==> src/rtl/gpu_core.sv <==
// gpu_core: one 16-bit core of the GPU array; fetches and runs one instruction per go pulse.
// Optional store instruction (opcode 12) is enabled by defining GPU_CORE_STORE_EN.
module gpu_core (
    input  logic        clk,
    input  logic        reset,
    input  logic [3:0]  id,
    input  logic        enable,
    input  logic        doNextIns,
    output logic        ready,
    input  logic        overwrite,
    input  logic [15:0] newPC,
    output logic        halted,
    output logic        memRead,
    output logic [15:0] memAddr,
    input  logic        memReady,
    input  logic [15:0] memData,
    output logic        memWrite,
    output logic [15:0] memWriteAddr,
    output logic [15:0] memWriteData,
    output logic        spawn,
    output logic [3:0]  spawnID,
    output logic [15:0] spawnPC,
    output logic        sync,
    output logic [15:0] syncGroup
);

    localparam logic [3:0] OP_MOV  = 4'd0;
    localparam logic [3:0] OP_ADD  = 4'd1;
    localparam logic [3:0] OP_JMP  = 4'd2;
    localparam logic [3:0] OP_HALT = 4'd3;
    localparam logic [3:0] OP_LD   = 4'd4;
    localparam logic [3:0] OP_LDR  = 4'd5;
    localparam logic [3:0] OP_JEQ  = 4'd6;
    localparam logic [3:0] OP_JLT  = 4'd7;
    localparam logic [3:0] OP_JGT  = 4'd8;
    localparam logic [3:0] OP_SYNC = 4'd10;
    localparam logic [3:0] OP_SPWN = 4'd11;
`ifdef GPU_CORE_STORE_EN
    localparam logic [3:0] OP_ST   = 4'd12;
`endif

    typedef enum logic [2:0] {
        S_IDLE, S_FETCH, S_EXEC, S_MEM, S_HALT
    } state_t;

    state_t      state_q, state_d;
    logic [15:0] pc_q, pc_d;
    logic [15:0] ir_q, ir_d;
    logic        halted_q, halted_d;
    logic [15:0] rf_q [16];

    logic        rf_we;
    logic [3:0]  rf_waddr;
    logic [15:0] rf_wdata;

    logic [3:0]  op, ra, rb, rc;
    logic [15:0] va, vb, vc;
    logic        commit;
    logic        unused_id;

    assign op = ir_q[15:12];
    assign ra = ir_q[11:8];
    assign rb = ir_q[7:4];
    assign rc = ir_q[3:0];
    assign va = rf_q[ra];
    assign vb = rf_q[rb];
    assign vc = rf_q[rc];

    // core index only matters to the array controller
    assign unused_id = ^id;

    assign commit = (state_q == S_EXEC) && doNextIns && enable && !overwrite;
    assign halted = halted_q;

    always_ff @(posedge clk or posedge reset) begin
        if (reset) begin
            state_q <= S_IDLE;
        end else begin
            state_q <= state_d;
        end
    end

    always_comb begin
        state_d = state_q;
        unique case (state_q)
            S_IDLE:  if (enable) state_d = S_FETCH;
            S_FETCH: if (memReady) state_d = S_EXEC;
            S_EXEC: begin
                if (doNextIns) begin
                    if (op == OP_LD || op == OP_LDR)
                        state_d = S_MEM;
                    else if (op == OP_HALT)
                        state_d = S_HALT;
                    else
                        state_d = S_FETCH;
                end
            end
            S_MEM:   if (memReady) state_d = S_FETCH;
            S_HALT:  state_d = S_HALT;
            default: state_d = S_IDLE;
        endcase
        if (!enable) state_d = S_IDLE;
        if (overwrite) state_d = enable ? S_FETCH : S_IDLE;
    end

    always_comb begin
        memRead      = 1'b0;
        memAddr      = '0;
        ready        = 1'b0;
        spawn        = 1'b0;
        spawnID      = '0;
        spawnPC      = '0;
        sync         = 1'b0;
        syncGroup    = '0;
        memWrite     = 1'b0;
        memWriteAddr = '0;
        memWriteData = '0;
        unique case (state_q)
            S_FETCH: begin
                memRead = 1'b1;
                memAddr = pc_q;
            end
            S_MEM: begin
                memRead = 1'b1;
                memAddr = (op == OP_LD) ? {8'h00, ir_q[7:0]} : vb;
            end
            S_EXEC: begin
                ready = 1'b1;
                if (doNextIns) begin
                    case (op)
                        OP_SPWN: begin
                            spawn   = 1'b1;
                            spawnID = ra;
                            spawnPC = vb;
                        end
                        OP_SYNC: begin
                            sync      = 1'b1;
                            syncGroup = {12'h000, rc};
                        end
`ifdef GPU_CORE_STORE_EN
                        OP_ST: begin
                            memWrite     = 1'b1;
                            memWriteAddr = vb;
                            memWriteData = va;
                        end
`endif
                        default: ;
                    endcase
                end
            end
            default: ;
        endcase
    end

    always_comb begin
        pc_d     = pc_q;
        ir_d     = ir_q;
        halted_d = halted_q;
        rf_we    = 1'b0;
        rf_waddr = ra;
        rf_wdata = '0;
        if (state_q == S_FETCH && memReady && enable) ir_d = memData;
        if (commit) begin
            pc_d = pc_q + 16'd1;
            case (op)
                OP_MOV: begin
                    rf_we    = 1'b1;
                    rf_wdata = {8'h00, ir_q[7:0]};
                end
                OP_ADD: begin
                    rf_we    = 1'b1;
                    rf_wdata = vb + vc;
                end
                OP_JMP:  pc_d = {4'h0, ir_q[11:0]};
                OP_HALT: halted_d = 1'b1;
                OP_JEQ:  if (va == vb) pc_d = vc;
                OP_JLT:  if (va < vb) pc_d = vc;
                OP_JGT:  if (va > vb) pc_d = vc;
                default: ;
            endcase
        end
        if (state_q == S_MEM && memReady && enable && !overwrite) begin
            rf_we    = 1'b1;
            rf_wdata = memData;
        end
        if (overwrite) begin
            pc_d     = newPC;
            halted_d = 1'b0;
        end
    end

    always_ff @(posedge clk or posedge reset) begin
        if (reset) begin
            pc_q     <= '0;
            ir_q     <= '0;
            halted_q <= 1'b0;
            for (int i = 0; i < 16; i++) rf_q[i] <= '0;
        end else begin
            pc_q     <= pc_d;
            ir_q     <= ir_d;
            halted_q <= halted_d;
            if (rf_we) rf_q[rf_waddr] <= rf_wdata;
        end
    end

endmodule

==> config.mk <==
export PLATFORM = ihp-sg13g2
export DESIGN_NAME = gpu_core
export DESIGN_NICKNAME = d
export VERILOG_FILES = /design/src/rtl/gpu_core.sv
export SDC_FILE = /design/constraint.sdc
export NUM_CORES = 1
export LEC_CHECK = 0
export ABC_AREA = 1
export BUFFER_PORTS_ARGS = -buffer_cell sg13g2_buf_2
export CELL_PAD_IN_SITES_DETAIL_PLACEMENT = 1
export CELL_PAD_IN_SITES_GLOBAL_PLACEMENT = 2
export CORE_ASPECT_RATIO = 0.6
export CORE_MARGIN = 20
export CORE_UTILIZATION = 36
export DETAILED_ROUTE_END_ITERATION = 7
export HOLD_SLACK_MARGIN = 0.15
export PLACE_DENSITY = 0.87
export SKIP_CTS_REPAIR_TIMING = 1
export SYNTH_ARGS = -nofsm -noshare
export SYNTH_HDL_FRONTEND = slang
export SYNTH_SLANG_ARGS = --single-unit
==> constraint.sdc <==
create_clock -name clk -period 5.1 [get_ports clk]
set_input_delay 0.255 -clock clk [delete_from_list [all_inputs] [get_ports clk]]
set_output_delay 0.255 -clock clk [all_outputs]
set_load 0.005 [all_outputs]
==> flow_summary.json, run 1 <==
{
  "syn_area_mm2": 0.03868,
  "hold_viol_final": 0,
  "cts_tree": "done",
  "p_leak_nw": 3892,
  "drtIter0Drc": 1468,
  "grt_use_total_pct": 11.85,
  "end_kind": "register",
  "clock-sinks": 292,
  "critPathLaunchType": "register",
  "startpoint": "ir_q[6]",
  "rows": 66,
  "ir_worst_vdd_mv": 8.370,
  "path_clk_slew_ns": 0.03,
  "nFillCells": 7859,
  "core_area_mm2": 0.1055,
  "syn_area_per_cell_um2": 12.93,
  "r2r_cells": 32,
  "slew_headroom_pct": 66.67,
  "start_util_pct": 36.66,
  "p_int_mw": 5.109,
  "cp.required_ns": 5.26,
  "fmax_ghz": 0.2299,
  "avgRoutedWirePerCell_um": 39.52,
  "power_frac_comb_pct": 29.9,
  "buffer_ports.inserted": 82,
  "gp_routability_congestion": 0.5117,
  "cts_root_buf": "buf_16",
  "yosysUniqueCellTypes": 36,
  "grt_pass1_vias": 23025,
  "p_seq_share_pct": 41.2,
  "critical_path_class": "reg2reg",
  "dp_hpwl_um": 100800,
  "fin_nets": 3282,
  "clock_latency_ns": 0.29,
  "die_w_um": 463.2,
  "yosysWarnings": 1,
  "taps": 0,
  "cts-htree-levels": 3,
  "synth-main-ff-cell": "dfrbpq_1",
  "grt_max_degree": 9,
  "antenna_found_initial": 0,
  "finalPower_mw": 7.579,
  "cts_buffers": 46,
  "dr.pass1.iters": 5,
  "drc_errors": 0,
  "finClkSkew_ns": 0.007890,
  "num_vias": 22585,
  "cts.path.max_buffers": 3,
  "period_minus_slack_ns": 4.349,
  "grt_first_pass_wirelength_um": 185600,
  "finalSetupViolations": 0,
  "drt-vias-per-instance": 6.966,
  "fanout_violations": 0,
  "antenna_cells": 0,
  "finalWirelength_um": 128100,
  "critPathMaxFanout": 8,
  "cpPeakStageDelay_ns": 0.42,
  "power_density_mw_per_mm2": 185.2,
  "status": "finished, final reports clean",
  "dieArea_mm2": 0.1361,
  "area_delta_synth_final_pct": 5.831,
  "final_core_util_pct": 38.80,
  "r2r_slack_ns": 0.75,
  "crit_top_cell": "nand2_2",
  "maxSlewViolCount": 0,
  "setup_tns_ns": 0,
  "reg2reg_from": "ir_q[6]",
  "crit_arrival_ns": 4.51,
  "crit_path_end": "rf_q[239]",
  "rr_endpoint": "rf_q[239]",
  "ys_seq_elements": 292,
  "rsz0062_at_grt": "no",
  "die_h_um": 293.9,
  "cap_violations": 0,
  "hold_path.class": "in2reg",
  "whs_ns": 0.1861,
  "worst_pin_slew_ns": 0.8357,
  "p_sw_mw": 2.467,
  "cp_slowest_cell": "dfrbpq_1",
  "postSynthCellCount": 2991,
  "switching_share_pct": 32.55,
  "drive_gt1_share_pct": 6.539,
  "ant_nets": 0,
  "ys_seq_area_share_pct": 36.99,
  "p_clk_share_pct": 28.9,
  "io_pins": 132,
  "finalCritPeriodShare_pct": 85.28,
  "overflow": 0
}
[stage by stage]
step                      std cells  worst slack (ns)  instance area (µm²)
after floorplan                3035             2.148                39000
after global placement         3183             1.100                38550
after detailed placement       3183            0.9094                38550
after CTS                      3233            0.8628                40790
after global routing           3242            0.4562                40930
final                          3242            0.7507                40930
[power groups by stage]
stage | combinational [mW] | sequential [mW] | clock [mW]
final | 2.27 | 3.13 | 2.19
after global routing | 2.45 | 3.13 | 2.26
after CTS | 2.19 | 3.12 | 2.18
after detailed placement | 2.17 | 3.14 | 0
after global placement | 2.10 | 3.14 | 0
after floorplan | 1.66 | 3.11 | 0
[cell usage after synthesis (8+ instances only)]
| library cell | number | area [µm²] |
|---|---|---|
| a21oi_1 | 232 | 2105 |
| buf_16 | 16 | 725.8 |
| nand2b_1 | 30 | 272.2 |
| nand2_1 | 636 | 4616 |
| nand3_1 | 340 | 3084 |
| nand3b_1 | 16 | 203.2 |
| inv_1 | 299 | 1628 |
| buf_4 | 25 | 362.9 |
| nand2_2 | 51 | 555.2 |
| o21ai_1 | 404 | 3665 |
| mux2_1 | 58 | 1052 |
| buf_1 | 169 | 1227 |
| dfrbpq_1 | 292 | 14300 |
| buf_8 | 50 | 1179 |
| nand4_1 | 12 | 130.6 |
| nor2b_1 | 8 | 72.58 |
| nor4_1 | 14 | 152.4 |
| nor2_1 | 104 | 754.8 |
| a22oi_1 | 136 | 1475 |
| buf_2 | 51 | 462.7 |
[final cells by class]
cell class	count	area [µm²]	area share [%]
tie cells	45	326.6	0.7979
repair buffers	468	3658	8.936
inverters	305	1729	4.224
flip-flops and latches	292	14300	34.95
clock inverters	1	10.89	0.02660
clock buffers	49	2223	5.430
multi-input cells	2082	18680	45.64
[worst max-delay path: cells and delay by family (launching register included)]
kind                      cells  cell delay (ns)
and+or+nand+nor              25             2.25
xor gates and xnor gates      1             0.21
buffers and inverters         6             1.33
DFF                           1             0.42
[how the worst min path moves through the flow]
stage | from | endpoint | slack [ns] | depth (start not counted)
global placement | pc_q[3] | pc_q[3] | 0.28 | 2
global route | memData[9] | ir_q[9] | 0.15 | 3
CTS | enable | state_q[0] | 0.1 | 3
floorplan | pc_q[6] | pc_q[6] | 0.27 | 2
finish | memData[8] | ir_q[8] | 0.19 | 3
detailed placement | halted | halted | 0.28 | 2
[cell families (layout without fill, tap and decap cells)]
group           Yosys count  in the layout  share of synthesized area [%]
compound gates          786            786                          19.23
other cells               1             45                        0.01877
mux                      58             58                          2.721
flops                   292            292                          36.99
buf+inv                 616            823                          14.70
simple gates           1227           1227                          25.93
xor+xnor                 11             11                         0.4129
[routing by layer]
| layer | track usage, % | vias up | share of wire (%) | wire length (µm) |
|---|---|---|---|---|
| Metal5 | 0.1235 | - | 0.42 | 542 |
| Metal4 | 0.7387 | 29 | 5.2 | 6612 |
| Metal3 | 21.33 | 945 | 49 | 63020 |
| Metal1 | - | 10608 | - | - |
| Metal2 | 25.66 | 11003 | 45 | 57950 |
[state kept, by name, indices dropped and copies added, names as in the netlist]
register  flops
rf_q        256
ir_q         16
pc_q         16
state_q       3
halted        1
[cell usage in the layout, fill, tap and decap left out, drive strengths merged, types with 3 or more instances in the layout]
master and instances:
nor2b 8, nor2 104, xnor2 7, buf 508, nand2 687, a22oi 136
nand2b 31, nand4 12, a21o 6, nor3 6, nand3 340, dfrbpq 292
inv 306, tielo 45, dlygate4sd3 9, a21oi 238, o21ai 404, and2 3
nor4 15, nand3b 16, and3 3, xor2 4, mux2 58
(Power assumes the default switching activity.)
==> inputs of run 2 (changes only) <==
--- a/config.mk
+++ b/config.mk
@@ -12,8 +12,10 @@
 export CORE_ASPECT_RATIO = 0.6
 export CORE_MARGIN = 20
 export CORE_UTILIZATION = 36
+export CTS_CLUSTER_SIZE = 4
 export DETAILED_ROUTE_END_ITERATION = 7
 export HOLD_SLACK_MARGIN = 0.15
+export MAX_ROUTING_LAYER = Metal4
 export PLACE_DENSITY = 0.87
 export SKIP_CTS_REPAIR_TIMING = 1
 export SYNTH_ARGS = -nofsm -noshare
==> constraint.sdc (replaced) <==
create_clock -name clk -period 5.1 [get_ports clk]
set_input_delay 0.255 -clock clk [delete_from_list [all_inputs] [get_ports clk]]
set_output_delay 0.255 -clock clk [all_outputs]
set_load 0.05 [all_outputs]
==> run 2 against run 1 <==
Against the previous run:
- the flow now finishes with violations (max-fanout violations)
- global-route usage increased by 4.9 points
- hold slack improved by 0.0089 ns
- worst setup slack improved by 0.0074 ns
- final area increased by 5.9%
- clock skew increased by 0.0051 ns
- clock power increased by 75%
- sequential power about the same
- power increased by 23%
- critical path depth unchanged
- final cell count increased by 1.9%
- via count increased by 1.6%
- die area unchanged
- critical path type unchanged
- highest routed layer is now Metal4
==> flow_summary.json, run 2 (synthesis gave the netlist of run 1 again) <==
{
  "crit_arrival_ns": 4.54,
  "avgRoutedWirePerCell_um": 39.41,
  "r2r_cells": 32,
  "cp.required_ns": 5.30,
  "num_vias": 22937,
  "largest-register": "rf_q",
  "grt_pass1_vias": 23538,
  "violations": "max-fanout violations",
  "finClkSkew_ns": 0.01301,
  "area_delta_synth_final_pct": 12.09,
  "layout_common_cells": "nand2_1 (636), o21ai_1 (404), buf_1 (361), nand3_1 (340), inv_1 (298)",
  "placed_area_mm2": 0.03853,
  "cpPeakStageDelay_ns": 0.45,
  "cts_root_buf": "buf_16",
  "largest_reg_flops": 256,
  "cp_slowest_cell": "dfrbpq_1",
  "hold_depth": 3,
  "drc_errors": 0,
  "power_density_mw_per_mm2": 214.7,
  "rsz0062_at_grt": "no",
  "critical_path_class": "reg2reg",
  "antenna_found_initial": 0,
  "final_cells": 3303,
  "multi_input_area_mm2": 0.01868,
  "hold_path.class": "in2reg",
  "cts.path.max_buffers": 3,
  "period_minus_slack_ns": 4.342,
  "whs_ns": 0.1950,
  "antenna_cells": 0,
  "dr.pass1.iters": 5,
  "p_int_mw": 6.470,
  "setup_tns_ns": 0,
  "fanout_violations": 1,
  "finalPower_mw": 9.306,
  "drtIter0Drc": 1596,
  "dp_hpwl_um": 99990,
  "gp_routability_congestion": 0.6228,
  "reg_top3": "rf_q x256, ir_q x16, pc_q x16",
  "cap_violations": 0,
  "grt_first_pass_wirelength_um": 189700,
  "p_clk_share_pct": 41.3,
  "final_common_cell": "nand2_1",
  "finalCritPeriodShare_pct": 85.14,
  "post-place-ws_ns": 0.8713,
  "start_util_pct": 36.66,
  "taps": 0,
  "power_frac_comb_pct": 25.1,
  "clock_latency_ns": 0.33,
  "finalSetupViolations": 0,
  "buffer_ports.inserted": 82,
  "drt-vias-per-instance": 6.944,
  "critPathLaunchType": "register",
  "core_area_mm2": 0.1055,
  "path_clk_slew_ns": 0.02,
  "overflow": 0,
  "p_sw_mw": 2.832,
  "rows": 66,
  "finalWirelength_um": 130200,
  "p_seq_share_pct": 33.6,
  "finalWorstSetupSlack_ns": 0.7581,
  "clock-sinks": 292,
  "seq_area_mm2": 0.01430,
  "io_pins": 132,
  "cts_buffers": 90,
  "switching_share_pct": 30.43,
  "hold_viol_final": 0,
  "critPathMaxFanout": 8,
  "fin_nets": 3340,
  "dp.cells": 3180,
  "slew_headroom_pct": 64.70,
  "fmax_ghz": 0.2303,
  "cts_tree": "done",
  "die_h_um": 293.9,
  "grt_max_degree": 17,
  "worst_pin_slew_ns": 0.8850,
  "status": "finished, violations left",
  "nFillCells": 7781,
  "ir_worst_vdd_mv": 3.994,
  "final_design_area_no_fill_mm2": 0.04335,
  "die_w_um": 463.2,
  "drive_gt1_share_pct": 7.811,
  "ant_nets": 0,
  "maxSlewViolCount": 0,
  "dieArea_mm2": 0.1361,
  "grt_use_total_pct": 16.74,
  "cts-htree-levels": 4,
  "p_leak_nw": 3785,
  "crit_top_cell": "nand2_2",
  "end_kind": "register",
  "final_core_util_pct": 41.09
}
run 2: cell types whose count changed in the layout (fill, tap and decap cells not counted), sizes merged:
| cell | before | now |
|---|---|---|
| buf | 508 | 553 |
| dlygate4sd3 | 9 | 26 |
| inv | 306 | 305 |
run 2: cell type report:
class / instances / area share, %
Timing Repair Buffer: 482 / 9.023
Tie cell: 45 / 0.7533
Clock buffer: 97 / 10.15
Sequential cell: 292 / 33.00
Inverter: 305 / 3.988
Multi-Input combinational cell: 2082 / 43.09
run 2: routing by layer:
metal,routed length [µm],track usage [%],vias up,part of all wire [%]
Metal3,65430,22.20,855,50
Metal5,0,-,-,0
Metal2,58990,26.21,11350,45
Metal4,5750,0.3166,0,4.4
Metal1,-,-,10732,-
run 2: final timing paths:
path	slack [ns]	startpoint	to
min	0.19	memData[0]	ir_q[0]
max	0.76	ir_q[6]	rf_q[191]
min reg2reg	0.29	pc_q[3]	pc_q[3]
min in group asynchronous	0.20	reset	rf_q[251]
max in group asynchronous	3.54	reset	ir_q[3]
max reg2reg	0.76	ir_q[6]	rf_q[191]
run 2: power groups by stage:
stage	combinational (mW)	sequential (mW)	clock (mW)
after CTS	2.24	3.13	3.81
after detailed placement	2.22	3.14	0
after floorplan	1.71	3.11	0
after global placement	2.16	3.14	0
after global routing	2.51	3.13	3.93
final	2.34	3.13	3.84
run 2: worst max-delay path, delay by kind of cell (launching register included):
family,cells,cell delay (ns)
simple gates,25,2.21
buf+inv,6,1.35
flops,1,0.45
xor+xnor,1,0.20
==> inputs of run 3 (changes only) <==
--- a/config.mk
+++ b/config.mk
@@ -11,13 +11,13 @@
 export CELL_PAD_IN_SITES_GLOBAL_PLACEMENT = 2
 export CORE_ASPECT_RATIO = 0.6
 export CORE_MARGIN = 20
-export CORE_UTILIZATION = 36
+export CORE_UTILIZATION = 39
 export CTS_CLUSTER_SIZE = 4
 export DETAILED_ROUTE_END_ITERATION = 7
 export HOLD_SLACK_MARGIN = 0.15
 export MAX_ROUTING_LAYER = Metal4
-export PLACE_DENSITY = 0.87
-export SKIP_CTS_REPAIR_TIMING = 1
+export PLACE_DENSITY = 0.89
+export SLEW_MARGIN = 20
 export SYNTH_ARGS = -nofsm -noshare
 export SYNTH_HDL_FRONTEND = slang
 export SYNTH_SLANG_ARGS = --single-unit
==> constraint.sdc (replaced) <==
create_clock -name clk -period 4.75 [get_ports clk]
set_input_delay 0.2375 -clock clk [delete_from_list [all_inputs] [get_ports clk]]
set_output_delay 0.2375 -clock clk [all_outputs]
set_load 0.05 [all_outputs]
==> run 3 against run 2 <==
Against the previous run:
- the flow still finishes with violations (max-fanout violations)
- critical path depth down 9
- sequential cell count unchanged
- via count rose by 0.21%
- largest cell class unchanged
- maximum frequency grew 5.3%
- power is 7.3% higher
- final cell count grew 0.18%
- utilization grew 3.9 points
- die area decreased by 6.9%
- non-clock buffer count increased by 6
- register-to-register slack got worse by 0.13 ns
- critical endpoint is now pc_q[11]
==> flow_summary.json, run 3 (synthesis gave the netlist of run 1 again) <==
{
  "r2r_slack_ns": 0.63,
  "layout_common_cells": "nand2_1 (636), o21ai_1 (404), buf_1 (352), nand3_1 (340), inv_1 (298)",
  "finalCritPeriodShare_pct": 86.80,
  "cap_violations": 0,
  "clock_latency_ns": 0.33,
  "power_density_mw_per_mm2": 229.6,
  "reg_top3": "rf_q x256, ir_q x16, pc_q x16",
  "cp.required_ns": 4.94,
  "setup_tns_ns": 0,
  "finalPower_mw": 9.989,
  "wl_metal2_um": 58190,
  "critPathBufInv": 5,
  "grt_pass1_vias": 23307,
  "reg2reg_from": "ir_q[6]",
  "finClkSkew_ns": 0.01398,
  "dr.pass1.iters": 4,
  "dieArea_mm2": 0.1268,
  "placed_area_mm2": 0.03854,
  "rows": 63,
  "core_area_mm2": 0.09670,
  "crit_family": "simple AND/OR/NAND/NOR gates",
  "fanout_violations": 1,
  "slew_headroom_pct": 66.11,
  "avgRoutedWirePerCell_um": 39.43,
  "cts-htree-levels": 4,
  "fmax_ghz": 0.2426,
  "io_pins": 132,
  "wl_metal4_um": 7218,
  "drtIter0Drc": 1601,
  "finalSetupViolations": 0,
  "grt_max_degree": 17,
  "fin_nets": 3346,
  "wl_metal3_um": 65050,
  "largest_reg_flops": 256,
  "dp_hpwl_um": 100600,
  "antenna_found_initial": 0,
  "overflow": 0,
  "cts_setup_buffers": 0,
  "cts_buffers": 90,
  "ir_worst_vdd_mv": 6.350,
  "drc_errors": 0,
  "buffer_ports.inserted": 82,
  "start_util_pct": 40.00,
  "post-place-ws_ns": 0.8200,
  "maxSlewViolCount": 0,
  "critical_path_class": "reg2reg",
  "worst_pin_slew_ns": 0.8499,
  "grt_use_total_pct": 18.02,
  "rsz0062_at_grt": "no",
  "critPathLaunchType": "register",
  "num_vias": 22986,
  "final_common_cell": "nand2_1",
  "gp_routability_congestion": 0.6367,
  "path_cells": "buf_2, buf_2, buf_1, buf_1, nand2_1, nand3_1, nand3_1, nand3_1, nand2_2, nand2_1, nand3b_1, nor2_1, nand4_1, nor2b_1, o21ai_1, nand3_1, nand2b_1, nand3_1, buf_1, nand2b_1, nand4_1, o21ai_1, o21ai_1",
  "hold_path.class": "in2async",
  "r2r_cells": 23,
  "period_minus_slack_ns": 4.123,
  "critPathMaxFanout": 8,
  "drive_gt1_share_pct": 8.008,
  "cp_slowest_cell": "dfrbpq_1",
  "drt-vias-per-instance": 6.947,
  "cts_tree": "done",
  "die_w_um": 446.6,
  "grt_first_pass_wirelength_um": 189700,
  "status": "finished, violations left",
  "die_h_um": 283.9,
  "cpPeakStageDelay_ns": 0.38,
  "crit_arrival_ns": 4.32,
  "hold_viol_final": 0,
  "p_leak_nw": 3236,
  "finalWorstSetupSlack_ns": 0.6272,
  "taps": 0,
  "area_delta_synth_final_pct": 12.46,
  "cts_root_buf": "buf_16",
  "final_design_area_no_fill_mm2": 0.04350,
  "rr_endpoint": "pc_q[11]",
  "ant_nets": 0,
  "path_clk_slew_ns": 0.02,
  "finalWirelength_um": 130500,
  "crit_top_cell": "nand3_1",
  "largest-register": "rf_q",
  "antenna_cells": 0,
  "clock-sinks": 292,
  "violations": "max-fanout violations",
  "cts.path.max_buffers": 3,
  "end_kind": "register"
}
run 3: cell count changes in the layout (fill, tap and decap cells not counted):
cell / before / now
buf_1: 361 / 352
dlygate4sd3_1: 26 / 34
buf_2: 94 / 98
buf_4: 1 / 4
run 3: repair_timing:
| action | 4_1_cts | 5_1_grt |
|---|---|---|
| hold buffers | 34 | 0 |
| hold endpoints to repair | 33 | 0 |
| gates resized for setup | 0 | 0 |
run 3: worst reg2reg max path, delay by kind of cell, from the launching register on:
kind,cells,stage delay [ns]
AND/OR/NAND/NOR,15,2.18
AO/OA/AOI/OAI,3,0.36
buffers and inverters,5,1.10
flip-flops,1,0.38
run 3: area by class of cell:
class	instances	area [µm²]
tie	45	326.6
sequential	292	14300
fill	7076	53210
timing repair buffer	488	4057
multi-input combinational	2082	18680
inverter	305	1729
clock buffer	97	4400
run 3: report_power, final:
part	internal [mW]	switching (mW)
sequential	3.28	0.0887
clock	2.95	1.15
combinational	0.725	1.80
total	6.95	3.03
run 3: metal layers:
metal / vias to the layer above / share of wire (%) / GRT usage, %
Metal1: 10742 / - / -
Metal2: 11248 / 45 / 28.45
Metal4: 0 / 5.5 / 0.6331
Metal3: 996 / 50 / 23.51
Metal5: - / 0 / -
run 3: through the flow:
step / util [%] / instances / hold WS (ns)
after floorplan: - / 3035 / 0.2677
after global placement: 39.86 / 3178 / 0.2805
after detailed placement: 39.86 / 3178 / 0.2903
after CTS: 44.98 / 3309 / 0.1539
after global routing: 44.98 / 3309 / 0.1726
final: 44.98 / 3309 / 0.1960
run 3: worst max path at each step:
stage,slack (ns),from,cells past startpoint,endpoint
detailed placement,0.82,ir_q[6],21,pc_q[11]
global placement,0.98,ir_q[6],23,pc_q[11]
CTS,0.81,ir_q[8],20,pc_q[11]
global route,0.37,ir_q[2],31,rf_q[188]
finish,0.63,ir_q[6],23,pc_q[11]
floorplan,1.82,reset,1,halted
